$ cat src/rtl/dnn_pkg.sv
// Shared FP16 types and constants for the inference-engine front end.
package dnn_pkg;

  typedef logic [15:0] fp16_t;

  localparam fp16_t       FP16_ONE      = 16'h3C00;
  localparam fp16_t       FP16_ZERO     = 16'h0000;
  localparam int unsigned FP16_EXP_BIAS = 15;

  typedef enum logic [1:0] {
    ST_IDLE,
    ST_PRESENT,
    ST_BUSY
  } stager_state_t;

endpackage

$ cat src/rtl/input_stager_if.sv
// Sample stream plus engine-side vector handshake for input_stager.
interface input_stager_if
  import dnn_pkg::*;
#(
  parameter int unsigned NUMBER_INPUTS96 = 6
);

  logic                             s_valid96;
  logic [7:0]                       s_data96;
  logic                             s_last96;
  logic                             s_ready96;
  logic [1:0]                       loaded_in96;
  logic                             in_ready96;
  fp16_t [NUMBER_INPUTS96-1:0]      in_neuron_values96;
  logic                             frame_err96;

  modport slave (
    input  s_valid96, s_data96, s_last96, loaded_in96,
    output s_ready96, in_ready96, in_neuron_values96, frame_err96
  );

  modport master (
    output s_valid96, s_data96, s_last96, loaded_in96,
    input  s_ready96, in_ready96, in_neuron_values96, frame_err96
  );

endinterface

$ cat src/rtl/u8_to_fp16.sv
// Exact combinational conversion of an 8-bit unsigned integer to IEEE-754 binary16.
module u8_to_fp16
  import dnn_pkg::*;
(
  input  logic [7:0] x,
  output fp16_t      y
);

  logic [2:0] msb;
  logic [9:0] mant;

  always_comb begin
    msb = '0;
    for (int unsigned i = 0; i < 8; i++) begin
      if (x[i]) msb = 3'(i);
    end
    // Shift the leading one up to bit 10 so it drops out as the hidden bit.
    mant = 10'(18'(x) << (4'd10 - 4'(msb)));
    if (x == '0) y = FP16_ZERO;
    else         y = {1'b0, 5'(FP16_EXP_BIAS + 32'(msb)), mant};
  end

endmodule

$ cat src/rtl/input_stager.sv
// Assembles serial 8-bit samples into ping-pong FP16 vectors and offers them to the engine.
module input_stager
  import dnn_pkg::*;
#(
  parameter int unsigned NUMBER_INPUTS96 = 6
)
(
  input logic            clk96,
  input logic            rst96,
  input_stager_if.slave  bus
);

  localparam int unsigned    CW   = $clog2(NUMBER_INPUTS96);
  localparam logic [CW-1:0]  LAST = CW'(NUMBER_INPUTS96 - 1);

  fp16_t [1:0][NUMBER_INPUTS96-1:0] bank;
  fp16_t [NUMBER_INPUTS96-1:0]      values_q;
  logic  [1:0]                      full;
  logic  [1:0]                      full_set;
  logic  [1:0]                      full_clr;
  logic                             wr_bank;
  logic                             rd_bank;
  logic  [CW-1:0]                   cnt;
  logic                             in_ready_q;
  logic                             frame_err_q;
  fp16_t                            sample_fp;
  logic                             accept;
  logic                             last_slot;
  logic                             present_go;
  logic                             capture_go;
  stager_state_t                    state;
  stager_state_t                    state_next;

  u8_to_fp16 u_conv (
    .x (bus.s_data96),
    .y (sample_fp)
  );

  assign bus.s_ready96          = !rst96 && !full[wr_bank];
  assign accept                 = bus.s_valid96 && bus.s_ready96;
  assign last_slot              = (cnt == LAST);
  assign bus.in_ready96         = in_ready_q;
  assign bus.in_neuron_values96 = values_q;
  assign bus.frame_err96        = frame_err_q;

  always_ff @(posedge clk96) begin
    if (accept) bank[wr_bank][cnt] <= sample_fp;
  end

  // A bank completing and a bank being released on one edge touch different banks.
  always_comb begin
    full_set = '0;
    full_clr = '0;
    if (accept && last_slot) full_set[wr_bank] = 1'b1;
    if (capture_go)          full_clr[rd_bank] = 1'b1;
  end

  always_ff @(posedge clk96 or posedge rst96) begin
    if (rst96) begin
      cnt         <= '0;
      wr_bank     <= 1'b0;
      frame_err_q <= 1'b0;
      full        <= '0;
    end else begin
      frame_err_q <= 1'b0;
      full        <= (full | full_set) & ~full_clr;
      if (accept) begin
        if (last_slot) begin
          cnt         <= '0;
          wr_bank     <= ~wr_bank;
          frame_err_q <= !bus.s_last96;
        end else if (bus.s_last96) begin
          cnt         <= '0;
          frame_err_q <= 1'b1;
        end else begin
          cnt <= cnt + 1'b1;
        end
      end
    end
  end

  always_ff @(posedge clk96 or posedge rst96) begin
    if (rst96) state <= ST_IDLE;
    else       state <= state_next;
  end

  // BUSY waits for both engine layers so the hidden pass (2'b10) never re-captures.
  always_comb begin
    state_next = state;
    present_go = 1'b0;
    capture_go = 1'b0;
    case (state)
      ST_IDLE: begin
        if (full[rd_bank] && bus.loaded_in96 == 2'b00) begin
          present_go = 1'b1;
          state_next = ST_PRESENT;
        end
      end
      ST_PRESENT: begin
        if (bus.loaded_in96[0]) begin
          capture_go = 1'b1;
          state_next = ST_BUSY;
        end
      end
      ST_BUSY: begin
        if (bus.loaded_in96 == 2'b00) state_next = ST_IDLE;
      end
      default: state_next = ST_IDLE;
    endcase
  end

  always_ff @(posedge clk96 or posedge rst96) begin
    if (rst96) begin
      in_ready_q <= 1'b0;
      values_q   <= '0;
      rd_bank    <= 1'b0;
    end else begin
      if (present_go) begin
        in_ready_q <= 1'b1;
        values_q   <= bank[rd_bank];
      end else if (capture_go) begin
        in_ready_q <= 1'b0;
        rd_bank    <= ~rd_bank;
      end
    end
  end

endmodule

$ cat src/flat_wrapper.sv
// flat-port wrapper written by rule: the top's interface ports become plain ports
module input_stager_flat import dnn_pkg::*;
#(
  parameter int unsigned NUMBER_INPUTS96 = 6
)
  (clk96, rst96, bus_s_valid96, bus_s_data96, bus_s_last96, bus_loaded_in96, bus_s_ready96, bus_in_ready96, bus_in_neuron_values96, bus_frame_err96);
  input_stager_if #(.NUMBER_INPUTS96(NUMBER_INPUTS96)) bus_i ();
  input logic clk96;
  input logic rst96;
  input wire logic [$bits(bus_i.s_valid96)-1:0] bus_s_valid96;
  input wire logic [$bits(bus_i.s_data96)-1:0] bus_s_data96;
  input wire logic [$bits(bus_i.s_last96)-1:0] bus_s_last96;
  input wire logic [$bits(bus_i.loaded_in96)-1:0] bus_loaded_in96;
  output wire logic [$bits(bus_i.s_ready96)-1:0] bus_s_ready96;
  output wire logic [$bits(bus_i.in_ready96)-1:0] bus_in_ready96;
  output wire logic [$bits(bus_i.in_neuron_values96)-1:0] bus_in_neuron_values96;
  output wire logic [$bits(bus_i.frame_err96)-1:0] bus_frame_err96;
  assign bus_i.s_valid96 = bus_s_valid96;
  assign bus_i.s_data96 = bus_s_data96;
  assign bus_i.s_last96 = bus_s_last96;
  assign bus_i.loaded_in96 = bus_loaded_in96;
  assign bus_s_ready96 = bus_i.s_ready96;
  assign bus_in_ready96 = bus_i.in_ready96;
  assign bus_in_neuron_values96 = bus_i.in_neuron_values96;
  assign bus_frame_err96 = bus_i.frame_err96;
  input_stager #(.NUMBER_INPUTS96(NUMBER_INPUTS96)) u_core (.clk96(clk96), .rst96(rst96), .bus(bus_i));
endmodule
$ cat config.mk
export PLATFORM = asap7
export DESIGN_NAME = input_stager_flat
export DESIGN_NICKNAME = d
export VERILOG_FILES = /design/src/rtl/dnn_pkg.sv /design/src/rtl/input_stager_if.sv /design/src/rtl/u8_to_fp16.sv /design/src/rtl/input_stager.sv /design/src/flat_wrapper.sv
export SDC_FILE = /design/constraint.sdc
export NUM_CORES = 1
export LEC_CHECK = 0
export BUFFER_PORTS_ARGS = -buffer_cell BUFx4_ASAP7_75t_R
export CAP_MARGIN = 40
export CORE_MARGIN = 0.75
export CORE_UTILIZATION = 53
export CORNER = WC
export CTS_BUF_LIST = BUFx8_ASAP7_75t_R
export DETAILED_ROUTE_END_ITERATION = 12
export PLACE_DENSITY = 0.74
export SYNTH_ARGS = -nofsm -noshare
export SYNTH_HDL_FRONTEND = slang
export SYNTH_SLANG_ARGS = --single-unit
$ cat constraint.sdc
# times in ps, capacitances in fF
create_clock -name clk96 -period 2000 [get_ports clk96]
set_input_delay 200 -clock clk96 [delete_from_list [all_inputs] [get_ports clk96]]
set_output_delay 200 -clock clk96 [all_outputs]
set_load 1 [all_outputs]
==> results of run 1 <==
==> Yosys cell counts, types with 2 or more instances <==
library cell  instances
BUFx6f                9
OAI21x1               2
INVx1               166
OR4x2                 2
OA21x2              154
DFFHQNx1            144
AOI22x1               2
OA211x2              79
BUFx2                94
AND2x2                9
XNOR2x2               2
OR4x1                 4
NAND2x1             207
OR3x1                23
DFFASRHQNx1          83
AO221x1               2
AO21x1              109
AOI221x1              3
AO32x1                5
NOR2x1                5
AO221x2               2
AND4x1                3
BUFx4f                2
BUFx3                 9
AND3x1               10
OR2x2                 4
==> metrics by stage <==
stage	cells	area, sq um	hold slack (ps)	worst slack [ps]
2_1_floorplan	1250	156.5	80.07	1077
3_3_place_gp	1362	160.9	94.02	1220
3_5_place_dp	1362	160.9	96.66	1207
4_1_cts	1412	167.5	96.72	1205
5_1_grt	1412	167.5	96.63	1171
6_report	1412	167.5	96.67	1191
==> where the power goes <==
part | switching (mW) | internal (mW) | total (mW)
combinational | 0.0699 | 0.0869 | 0.158
sequential | 0.0202 | 0.169 | 0.190
clock | 0.0363 | 0.0449 | 0.0813
==> routing by layer <==
layer  global-route usage  share of wire  vias to the layer above
M7                      0              0                        -
M2                 0.2301           0.39                     5337
M3                 0.2034           0.50                      522
M5                0.02054          0.029                        0
M4                0.01987          0.075                       91
M6                      0              0                        0
M1                      -              -                     3829
==> state kept, by name (all words and copies together) (netlist names) <==
register,cells
u_core.bank,144
u_core.state,2
u_core.wr_bank,1
u_core.cnt,3
u_core.bus.in_neuron_values96,72
u_core.bus.frame_err96,1
u_core.bus.in_ready96,1
u_core.full,2
u_core.rd_bank,1
==> logic make-up after synthesis <==
group / Yosys count / synth area share
AOI/OAI and AO/OA: 362 / 0.2460
and+or+nand+nor: 269 / 0.1564
other: 2 / 0.0005758
adders and majority gates: 1 / 0.0008636
DFF: 227 / 0.4834
xor gates and xnor gates: 2 / 0.002111
buffers and inverters: 282 / 0.1105
==> layout make-up <==
class	count	area, sq um	share of cell area
Clock buffer	33	5.774	0.03447
Clock inverter	17	0.8311	0.004961
Inverter	167	7.465	0.04456
Multi-Input combinational cell	634	61.60	0.3677
Sequential cell	227	73.45	0.4385
Tap cell	124	3.616	0.02159
Tie cell	107	4.680	0.02794
Timing Repair Buffer	103	10.09	0.06023
==> cell usage in the layout, fill, tap and decap left out, drive strengths merged, types with 4 or more instances in the layout <==
cell type | Yosys | layout
DFFHQN | 144 | 144
TIELO | 1 | 24
AO21 | 110 | 110
INV | 167 | 184
AND3 | 10 | 10
AO221 | 4 | 4
TIEHI | 1 | 83
NOR2 | 6 | 6
BUF | 115 | 136
OR3 | 24 | 24
OR2 | 4 | 4
AO32 | 5 | 5
AND2 | 9 | 9
OR4 | 6 | 6
OA211 | 79 | 79
DFFASRHQN | 83 | 83
NAND2 | 207 | 207
OA21 | 154 | 154
==> worst max-delay path by stage <==
stage / from / end / slack [ps] / depth (start not counted)
after global routing: u_core.rd_bank / u_core.bus.in_neuron_values96[57] / 1171 / 7
final: u_core.rd_bank / u_core.bus.in_neuron_values96[60] / 1191 / 7
after global placement: u_core.rd_bank / u_core.bus.in_neuron_values96[43] / 1220 / 6
after CTS: u_core.rd_bank / u_core.bus.in_neuron_values96[60] / 1205 / 7
after detailed placement: u_core.rd_bank / u_core.bus.in_neuron_values96[39] / 1207 / 7
after floorplan: rst96 / u_core.bank[30] / 1077 / 6
==> impl_metrics.py, run 1 <==
metrics = {
    "timing": {
        "hold_viol_final": 0,
        "tightest_slew_ps": 250.1,
        "setup_tns_ps": 0,
        "slew_headroom": 0.2185,
        "fmax_mhz": 1236,
        "clock_skew_ps": 8.301,
        "fin_crit_ps": 808.9,
        "slew_viol_final": 0,
        "setup_violations": 0,
        "post-route-period-util": 0.4045,
        "grt_setup_unrepaired": "no",
    },
    "clocking": {
        "clockBufferDepth": 3,
        "cts_tree": "built",
        "htreeDepth": 1,
        "cts_made_buffers": 27,
        "cts.sinks": 227,
        "clk_latency_ps": 118,
        "cts.clk_slew.worst_paths_ps": 23,
        "hold_buffers": 0,
        "ctsRootBufferMaster": "BUFx8",
        "post-cts-setup-buffers": 0,
        "cts-resized-gates": 0,
    },
    "finish": {
        "fin_nets": 1281,
        "diodes": 0,
        "n_fill_cell": 1516,
        "utilization": 0.5920,
        "area_growth_pct": 10.25,
        "drive_gt1_frac": 0.3113,
    },
    "worst_setup_path": {
        "cp.arrival_ps": 892,
        "crit_family": "buffers and inverters",
        "start_kind": "register",
        "reg2reg_setup_slack_ps": 1191,
        "r2r_end": "u_core.bus.in_neuron_values96[60]",
        "worst-path-buf-inv": 3,
        "worstPathMaxFanout": 43,
        "required_ps": 2083,
        "r2r_cells": 7,
        "r2r-start": "u_core.rd_bank",
        "max_stage_delay_ps": 184,
        "crit_top_cell": "BUFx2",
        "critPathSlowestCell": "DFFASRHQNx1",
        "path_class": "reg2reg",
        "endpoint_kind": "register",
        "path_cells": "BUFx2 > NAND2x1 > OA211x2 > AND4x1 > INVx3 > BUFx2 > AO21x1",
    },
    "global_routing": {
        "grt_pass1_vias": 8801,
        "grt_max_degree": 73,
        "grt_pass1_wl_um": 4372,
        "grtUsageTotal": 0.09717,
        "overflow": 0,
    },
    "place": {
        "routabilityCongestion": 0.5336,
        "portBuffers": 88,
        "hpwl_um": 1759,
    },
    "yosys": {
        "synth.distinct_cells": 37,
        "syn_area_sq_um": 151.9,
        "syn_inst": 1145,
        "yosysTopAreaCellShare": 0.2764,
        "synth-seq-area-share": 0.4834,
        "synth.largest_area_cell": "DFFHQNx1",
        "async_reset_ff_frac": 0.3656,
        "synth_flop_cell": "DFFHQNx1",
        "synth-seq-cells": 227,
        "avgSynthCellArea_sq_um": 0.1327,
        "ys_top_cells_by_area": "DFFHQNx1, DFFASRHQNx1, NAND2x1",
        "ys_warn_count": 1,
    },
    "hold_path": {
        "hold_path_end": "u_core.bus.in_ready96",
        "hp-class": "reg2reg",
        "hp-start": "u_core.bus.in_ready96",
        "worstHoldPathCells": 1,
    },
    "floorplanning": {
        "initial_core_util": 0.5370,
        "chipWidth_um": 18.43,
        "boundaryPins": 113,
        "chipHeight_um": 18.43,
        "coreArea_sq_um": 282.9,
        "fp-row-count": 62,
        "die_area_sq_um": 339.7,
    },
    "drt": {
        "drt-m2-wl_um": 1085,
        "vias_per_cell": 6.926,
        "wl_m3_um": 1377,
        "drt-initial-drc-count": 163,
        "dr_total_vias": 9779,
        "wl_m4_um": 206,
        "firstDrtPassIters": 3,
        "ant_nets": 0,
        "wl_um": 2750,
        "drc": 0,
        "wl_per_cell_um": 1.948,
    },
    "pwr": {
        "leakage_nw": 1813,
        "p_total_mw": 0.4289,
        "peakVddDrop_v": 0.0009292,
        "power_density_nw_per_um2": 2560,
    },
    "flow_run": {
        "cap_violations": 0,
    },
    "status": {
        "status": "completed",
    },
}
Note: power is estimated with default switching activity, not from simulation.
==> run 2, diff against run 1 <==
--- a/config.mk
+++ b/config.mk
@@ -5,6 +5,7 @@
 export SDC_FILE = /design/constraint.sdc
 export NUM_CORES = 1
 export LEC_CHECK = 0
+export ABC_AREA = 1
 export BUFFER_PORTS_ARGS = -buffer_cell BUFx4_ASAP7_75t_R
 export CAP_MARGIN = 40
 export CORE_MARGIN = 0.75
@@ -12,7 +13,7 @@
 export CORNER = WC
 export CTS_BUF_LIST = BUFx8_ASAP7_75t_R
 export DETAILED_ROUTE_END_ITERATION = 12
-export PLACE_DENSITY = 0.74
+export PLACE_DENSITY = 0.77
 export SYNTH_ARGS = -nofsm -noshare
 export SYNTH_HDL_FRONTEND = slang
 export SYNTH_SLANG_ARGS = --single-unit
==> constraint.sdc (replaced) <==
# times in ps, capacitances in fF
create_clock -name clk96 -period 720 [get_ports clk96]
set_input_delay 72 -clock clk96 [delete_from_list [all_inputs] [get_ports clk96]]
set_output_delay 72 -clock clk96 [all_outputs]
set_load 1 [all_outputs]
==> run 2 against run 1 <==
Effect of this change: clock power rose to 2.7 times the previous value; sequential cell count unchanged; cell count up 1.1%; sequential share of layout area down 0.65 points; critical endpoint is now u_core.bank[157]; largest cell class unchanged; highest routed layer unchanged.
==> impl_metrics.py, run 2 <==
metrics = {
    "drt": {
        "firstDrtPassIters": 4,
        "dr_total_vias": 9632,
        "drc": 0,
        "wl_um": 2687,
        "vias_per_cell": 6.745,
        "drt-initial-drc-count": 185,
        "wl_per_cell_um": 1.882,
        "ant_nets": 0,
    },
    "yosys": {
        "ys_warn_count": 1,
        "syn_area_sq_um": 151.5,
        "yosysTopAreaCellShare": 0.2772,
        "synth-seq-area-share": 0.4848,
        "synth-seq-cells": 227,
        "async_reset_ff_frac": 0.3656,
        "ys_top_cells_by_area": "DFFHQNx1, DFFASRHQNx1, AO21x1",
        "synth.top_cells.by_count": "INVx1, DFFHQNx1, AO21x1, NAND2x1, AOI21x1",
        "synth-compound-area-share": 0.2445,
        "synthXorXnorAreaFrac": 0.003176,
        "syn_inst": 1126,
        "synth_comb_area_leader": "compound AO/OA/AOI/OAI gates",
        "synthAdderAreaFrac": 0,
        "synthSimpleGateAreaFrac": 0.1670,
        "synth.largest_area_cell": "DFFHQNx1",
        "synth_flop_cell": "DFFHQNx1",
        "avgSynthCellArea_sq_um": 0.1345,
        "yosysMostFrequentCell": "INVx1",
        "synth.distinct_cells": 28,
    },
    "floorplanning": {
        "initial_core_util": 0.5372,
        "boundaryPins": 113,
        "chipWidth_um": 18.41,
        "chipHeight_um": 18.41,
        "die_area_sq_um": 338.8,
        "coreArea_sq_um": 282.0,
        "fp-row-count": 62,
    },
    "clocking": {
        "htreeDepth": 1,
        "cts.clk_slew.worst_paths_ps": 23,
        "cts_made_buffers": 26,
        "clockBufferDepth": 3,
        "cts_tree": "built",
        "ctsRootBufferMaster": "BUFx8",
        "clk_latency_ps": 116,
        "post-cts-setup-buffers": 0,
        "cts.sinks": 227,
    },
    "global_routing": {
        "grtUsagem3": 0.2007,
        "busiest_layer": "M2",
        "grtUsageTotal": 0.09756,
        "grt_pass1_vias": 8813,
        "grt_pass1_wl_um": 4385,
        "use_m4": 0.02006,
        "overflow": 0,
        "m2_usage": 0.2370,
        "grt_max_degree": 91,
    },
    "pwr": {
        "power_frac_seq": 0.449,
        "leakage_nw": 1863,
        "power_switching_mw": 0.3747,
        "peakVddDrop_v": 0.002712,
        "power.internal_mw": 0.8476,
        "sw_frac_of_total": 0.3061,
        "clkPwrFrac": 0.177,
        "combPwrFrac": 0.375,
        "power_density_nw_per_um2": 7199,
    },
    "finish": {
        "largest_reg_flops": 144,
        "layout_common_cells": "INVx1, DFFHQNx1, AO21x1",
        "mostFrequentLayoutCell": "INVx1",
        "top_register": "u_core.bank",
        "fin_nets": 1298,
        "drive_gt1_frac": 0.2745,
        "area_growth_pct": 12.24,
        "stdcell_area_sq_um": 170.0,
        "diodes": 0,
    },
    "place": {
        "place_area_sq_um": 163.7,
        "portBuffers": 88,
        "hpwl_um": 1892,
        "routabilityCongestion": 0.5418,
    },
    "timing": {
        "hold_viol_final": 0,
        "post-route-period-util": 0.8360,
        "setup_violations": 0,
        "grt_setup_unrepaired": "no",
        "slew_viol_final": 0,
        "clock_skew_ps": 7.415,
        "tightest_slew_ps": 301.6,
        "fmax_mhz": 1661,
        "slew_headroom": 0.05737,
        "fin_crit_ps": 601.9,
        "setup_tns_ps": 0,
    },
    "status": {
        "status": "completed",
    },
    "flow_run": {
        "cap_violations": 0,
    },
    "worst_setup_path": {
        "cp.arrival_ps": 696,
        "endpoint_kind": "register",
        "required_ps": 814,
        "path_class": "reg2reg",
        "start_kind": "register",
        "worstPathMaxFanout": 12,
    },
    "hold_path": {
        "hp-class": "in2async",
    },
}
## run 2: cell count changes in the layout (fill, tap and decap cells not counted), sizes merged, moves of 20 or more
| cell | previous run | this run |
|---|---|---|
| AND2 | 9 | 89 |
| AOI21 | 1 | 93 |
| INV | 184 | 204 |
| NAND2 | 207 | 123 |
| NOR2 | 6 | 46 |
| OA21 | 154 | 13 |
| OAI21 | 2 | 41 |
## run 2: per-layer routing
metal | wire length, um | share of wire
M7 | 0 | 0
M5 | 66 | 0.025
M4 | 232 | 0.086
M3 | 1324 | 0.49
M2 | 1064 | 0.40
M6 | 0 | 0
## run 2: logic make-up (layout without fill, tap and decap cells)
logic type	count (synthesis)	after routing
simple gates	274	274
buf+inv	270	343
xor+xnor	3	3
flops	227	227
other cells	2	107
compound gates	350	350
## run 2: final cells by class
cell class                      count  area [sq um]
Fill cell                        1490         112.0
Inverter                          187         8.529
Timing Repair Buffer              108         10.72
Tie cell                          107         4.680
Tap cell                          124         3.616
Multi-Input combinational cell    627         62.83
Clock inverter                     17        0.8019
Clock buffer                       31         5.424
Sequential cell                   227         73.45
## run 2: path summary, 6_finish.rpt
path	start	endpoint	slack [ps]	depth (start not counted)
max	u_core.wr_bank	u_core.bank[157]	118	8
min	rst96	u_core.bus.in_neuron_values96[87]	7	3
max reg2reg	u_core.wr_bank	u_core.bank[157]	118	8
min reg2reg	u_core.bus.in_ready96	u_core.bus.in_ready96	83	1
max in group asynchronous	rst96	u_core.bus.in_neuron_values96[8]	568	4
min in group clk96	bus_s_last96	u_core.cnt[1]	17	3
## run 2: through the flow
step           setup WS (ps)  hold WS [ps]  std cells  power [mW]    util
2_1_floorplan          68.01         80.10       1231      0.9061       -
3_3_place_gp           124.8         83.78       1377       1.012  0.5798
3_5_place_dp           116.9         84.37       1378       1.019  0.5803
4_1_cts                121.5         4.533       1428       1.229  0.6029
5_1_grt                100.7         3.161       1428       1.270  0.6029
6_report               118.1         7.321       1428       1.224  0.6029
## run 2: power groups by stage
stage	sequential (mW)	clock (mW)	combinational, mW
after CTS	0.550	0.217	0.462
after global placement	0.558	0	0.454
after floorplan	0.550	0	0.356
after detailed placement	0.560	0	0.459
final	0.549	0.216	0.459
after global routing	0.557	0.227	0.486
## run 2: critical path, stage by stage, from the launching register on
cell and delay (ps):
DFFASRHQNx1 153, OA21x2 62, OA21x2 33, NAND2x2 56, NOR2x2 52, NAND2x1 88
INVx2 76, NOR2x1 26, AO21x1 28
## run 2: timing repair
item                                    CTS  global route
endpoints found under the setup margin    0             0
hold endpoints to repair                 18             0
hold buffers                              2             0
resized for setup                         0             0
==> run 3, diff against run 2 <==
--- a/config.mk
+++ b/config.mk
@@ -5,7 +5,7 @@
 export SDC_FILE = /design/constraint.sdc
 export NUM_CORES = 1
 export LEC_CHECK = 0
-export ABC_AREA = 1
+export ABC_AREA = 0
 export BUFFER_PORTS_ARGS = -buffer_cell BUFx4_ASAP7_75t_R
 export CAP_MARGIN = 40
 export CORE_MARGIN = 0.75
@@ -13,7 +13,7 @@
 export CORNER = WC
 export CTS_BUF_LIST = BUFx8_ASAP7_75t_R
 export DETAILED_ROUTE_END_ITERATION = 12
-export PLACE_DENSITY = 0.77
+export PLACE_DENSITY = 0.74
 export SYNTH_ARGS = -nofsm -noshare
 export SYNTH_HDL_FRONTEND = slang
 export SYNTH_SLANG_ARGS = --single-unit
==> constraint.sdc (replaced) <==
# times in ps, capacitances in fF
create_clock -name clk96 -period 590 [get_ports clk96]
set_input_delay 59 -clock clk96 [delete_from_list [all_inputs] [get_ports clk96]]
set_output_delay 59 -clock clk96 [all_outputs]
set_load 1 [all_outputs]
==> run 3 against run 2 <==
Effect of this change: maximum frequency increased by 17%; die area is 0.26% higher; hold slack lost 0.18 ps; core utilization is 0.69 points lower; sequential share of layout area is 0.36 points higher; clock power up 23%; critical endpoint is now u_core.bank[41]; combinational power rose by 19%; critical path depth down 1; clock-buffer cell count stayed put; global-route usage rose by 0.20 points; sequential power up 16%.
==> impl_metrics.py, run 3 (synthesis gave the netlist of run 1 again) <==
metrics = {
    "clocking": {
        "clockBufferDepth": 3,
        "ctsRootBufferMaster": "BUFx8",
        "cts_tree": "built",
        "htreeDepth": 1,
        "cts_made_buffers": 28,
        "cts.sinks": 227,
        "cts-resized-gates": 0,
        "cts.clk_slew.worst_paths_ps": 22,
        "hold_buffers": 0,
        "post-cts-setup-buffers": 0,
        "clk_latency_ps": 120,
    },
    "drt": {
        "wl_um": 2837,
        "drt-initial-drc-count": 220,
        "drc": 0,
        "wl_per_cell_um": 1.989,
        "firstDrtPassIters": 4,
        "vias_per_cell": 7.003,
        "dr_total_vias": 9986,
        "ant_nets": 0,
    },
    "timing": {
        "setup_violations": 0,
        "hold_viol_final": 0,
        "grt_setup_unrepaired": "no",
        "tightest_slew_ps": 223.1,
        "setup_tns_ps": 0,
        "slew_viol_final": 0,
        "fmax_mhz": 1938,
        "fin_crit_ps": 515.9,
        "slew_headroom": 0.3028,
        "post-route-period-util": 0.8744,
        "clock_skew_ps": 9.607,
    },
    "finish": {
        "mostFrequentLayoutCell": "NAND2x1",
        "top_register": "u_core.bank",
        "drive_gt1_frac": 0.3149,
        "fin_nets": 1295,
        "stdcell_area_sq_um": 168.6,
        "diodes": 0,
        "largest_reg_flops": 144,
        "layout_common_cells": "NAND2x1, INVx1, OA21x2",
        "area_growth_pct": 10.99,
    },
    "worst_setup_path": {
        "critPathSlowestCell": "DFFASRHQNx1",
        "max_stage_delay_ps": 97,
        "worstPathMaxFanout": 24,
        "cp.arrival_ps": 627,
        "worst-path-buf-inv": 2,
        "crit_family": "simple AND/OR/NAND/NOR gates",
        "endpoint_kind": "register",
        "start_kind": "register",
        "required_ps": 701,
        "path_cells": "INVx1 > OA21x2 > OR3x1 > OR4x1 > BUFx2 > OR3x1 > OA21x2",
        "path_class": "reg2reg",
    },
    "global_routing": {
        "grt_pass1_vias": 9030,
        "grt_max_degree": 84,
        "grt_pass1_wl_um": 4464,
        "overflow": 0,
        "grtUsageTotal": 0.09955,
    },
    "hold_path": {
        "hp-class": "in2reg",
    },
    "place": {
        "routabilityCongestion": 0.5385,
        "portBuffers": 88,
        "place_area_sq_um": 162.3,
        "hpwl_um": 1817,
    },
    "floorplanning": {
        "initial_core_util": 0.5370,
        "fp-row-count": 62,
        "die_area_sq_um": 339.7,
        "coreArea_sq_um": 282.9,
        "chipWidth_um": 18.43,
        "chipHeight_um": 18.43,
        "boundaryPins": 113,
    },
    "status": {
        "status": "completed",
    },
    "pwr": {
        "power_density_nw_per_um2": 8601,
        "leakage_nw": 1841,
        "peakVddDrop_v": 0.003227,
    },
    "flow_run": {
        "cap_violations": 0,
    },
}
==> run 3: changes by cell type in the layout (fill, tap and decap cells not counted), sizes merged, moves of 5 or more <==
cell	change
BUF	+8
OR4	+6
AO21	-16
OA211	+6
AND2	-80
AOI21	-92
INV	-17
OAI21	-39
OR3	+19
NOR2	-40
NAND2	+84
AO32	+5
OA21	+141
==> run 3: final timing paths <==
| check | start | endpoint | slack, ps | depth (start not counted) |
|---|---|---|---|---|
| setup / recovery | u_core.full[1] | u_core.bank[41] | 74 | 7 |
| hold / removal | bus_s_last96 | u_core.cnt[1] | 7 | 3 |
| setup reg to reg | u_core.full[1] | u_core.bank[41] | 74 | 7 |
| hold reg to reg | u_core.bus.in_ready96 | u_core.bus.in_ready96 | 91 | 1 |
| max in group asynchronous | rst96 | u_core.bus.in_neuron_values96[4] | 500 | 3 |
| min in group asynchronous | rst96 | u_core.cnt[1] | 31 | 3 |
==> run 3: worst min-delay path: cells and delay by family <==
| family | cells | cell delay, ps |
|---|---|---|
| buffers and inverters | 2 | 49 |
| AO/OA/AOI/OAI | 1 | 40 |
==> run 3: power breakdown <==
group	leakage [nW]	internal [mW]	switching (mW)	total (mW)
registers	674	0.572	0.0641	0.637
logic	1060	0.300	0.246	0.547
clock network	111	0.144	0.122	0.266
total	1840	1.02	0.433	1.45
==> run 3: per-layer routing <==
layer	vias up	global-route usage	routed length, um
M3	544	0.2066	1383
M2	5481	0.2353	1127
M1	3857	-	-
M7	-	0	0
M6	0	0	0
M4	104	0.02183	234
M5	0	0.02234	91
==> run 3: cell type report <==
type / count / area [sq um]
Clock buffer: 31 / 5.424
Clock inverter: 20 / 0.9331
Fill cell: 1551 / 114.3
Inverter: 167 / 7.465
Multi-Input combinational cell: 634 / 61.60
Sequential cell: 227 / 73.45
Tap cell: 124 / 3.616
Tie cell: 107 / 4.680
Timing Repair Buffer: 116 / 11.46
==> run 3: per-stage QoR <==
stage / hold WS [ps] / setup slack (ps) / cells / power [mW] / utilization
2_1_floorplan: 80.07 / 45.13 / 1250 / 1.056 / -
3_3_place_gp: 93.17 / 80.95 / 1375 / 1.188 / 0.5735
3_5_place_dp: 92.58 / 73.40 / 1375 / 1.195 / 0.5735
4_1_cts: 4.608 / 75.16 / 1426 / 1.455 / 0.5960
5_1_grt: 2.967 / 53.58 / 1426 / 1.501 / 0.5960
6_report: 7.140 / 74.10 / 1426 / 1.450 / 0.5960
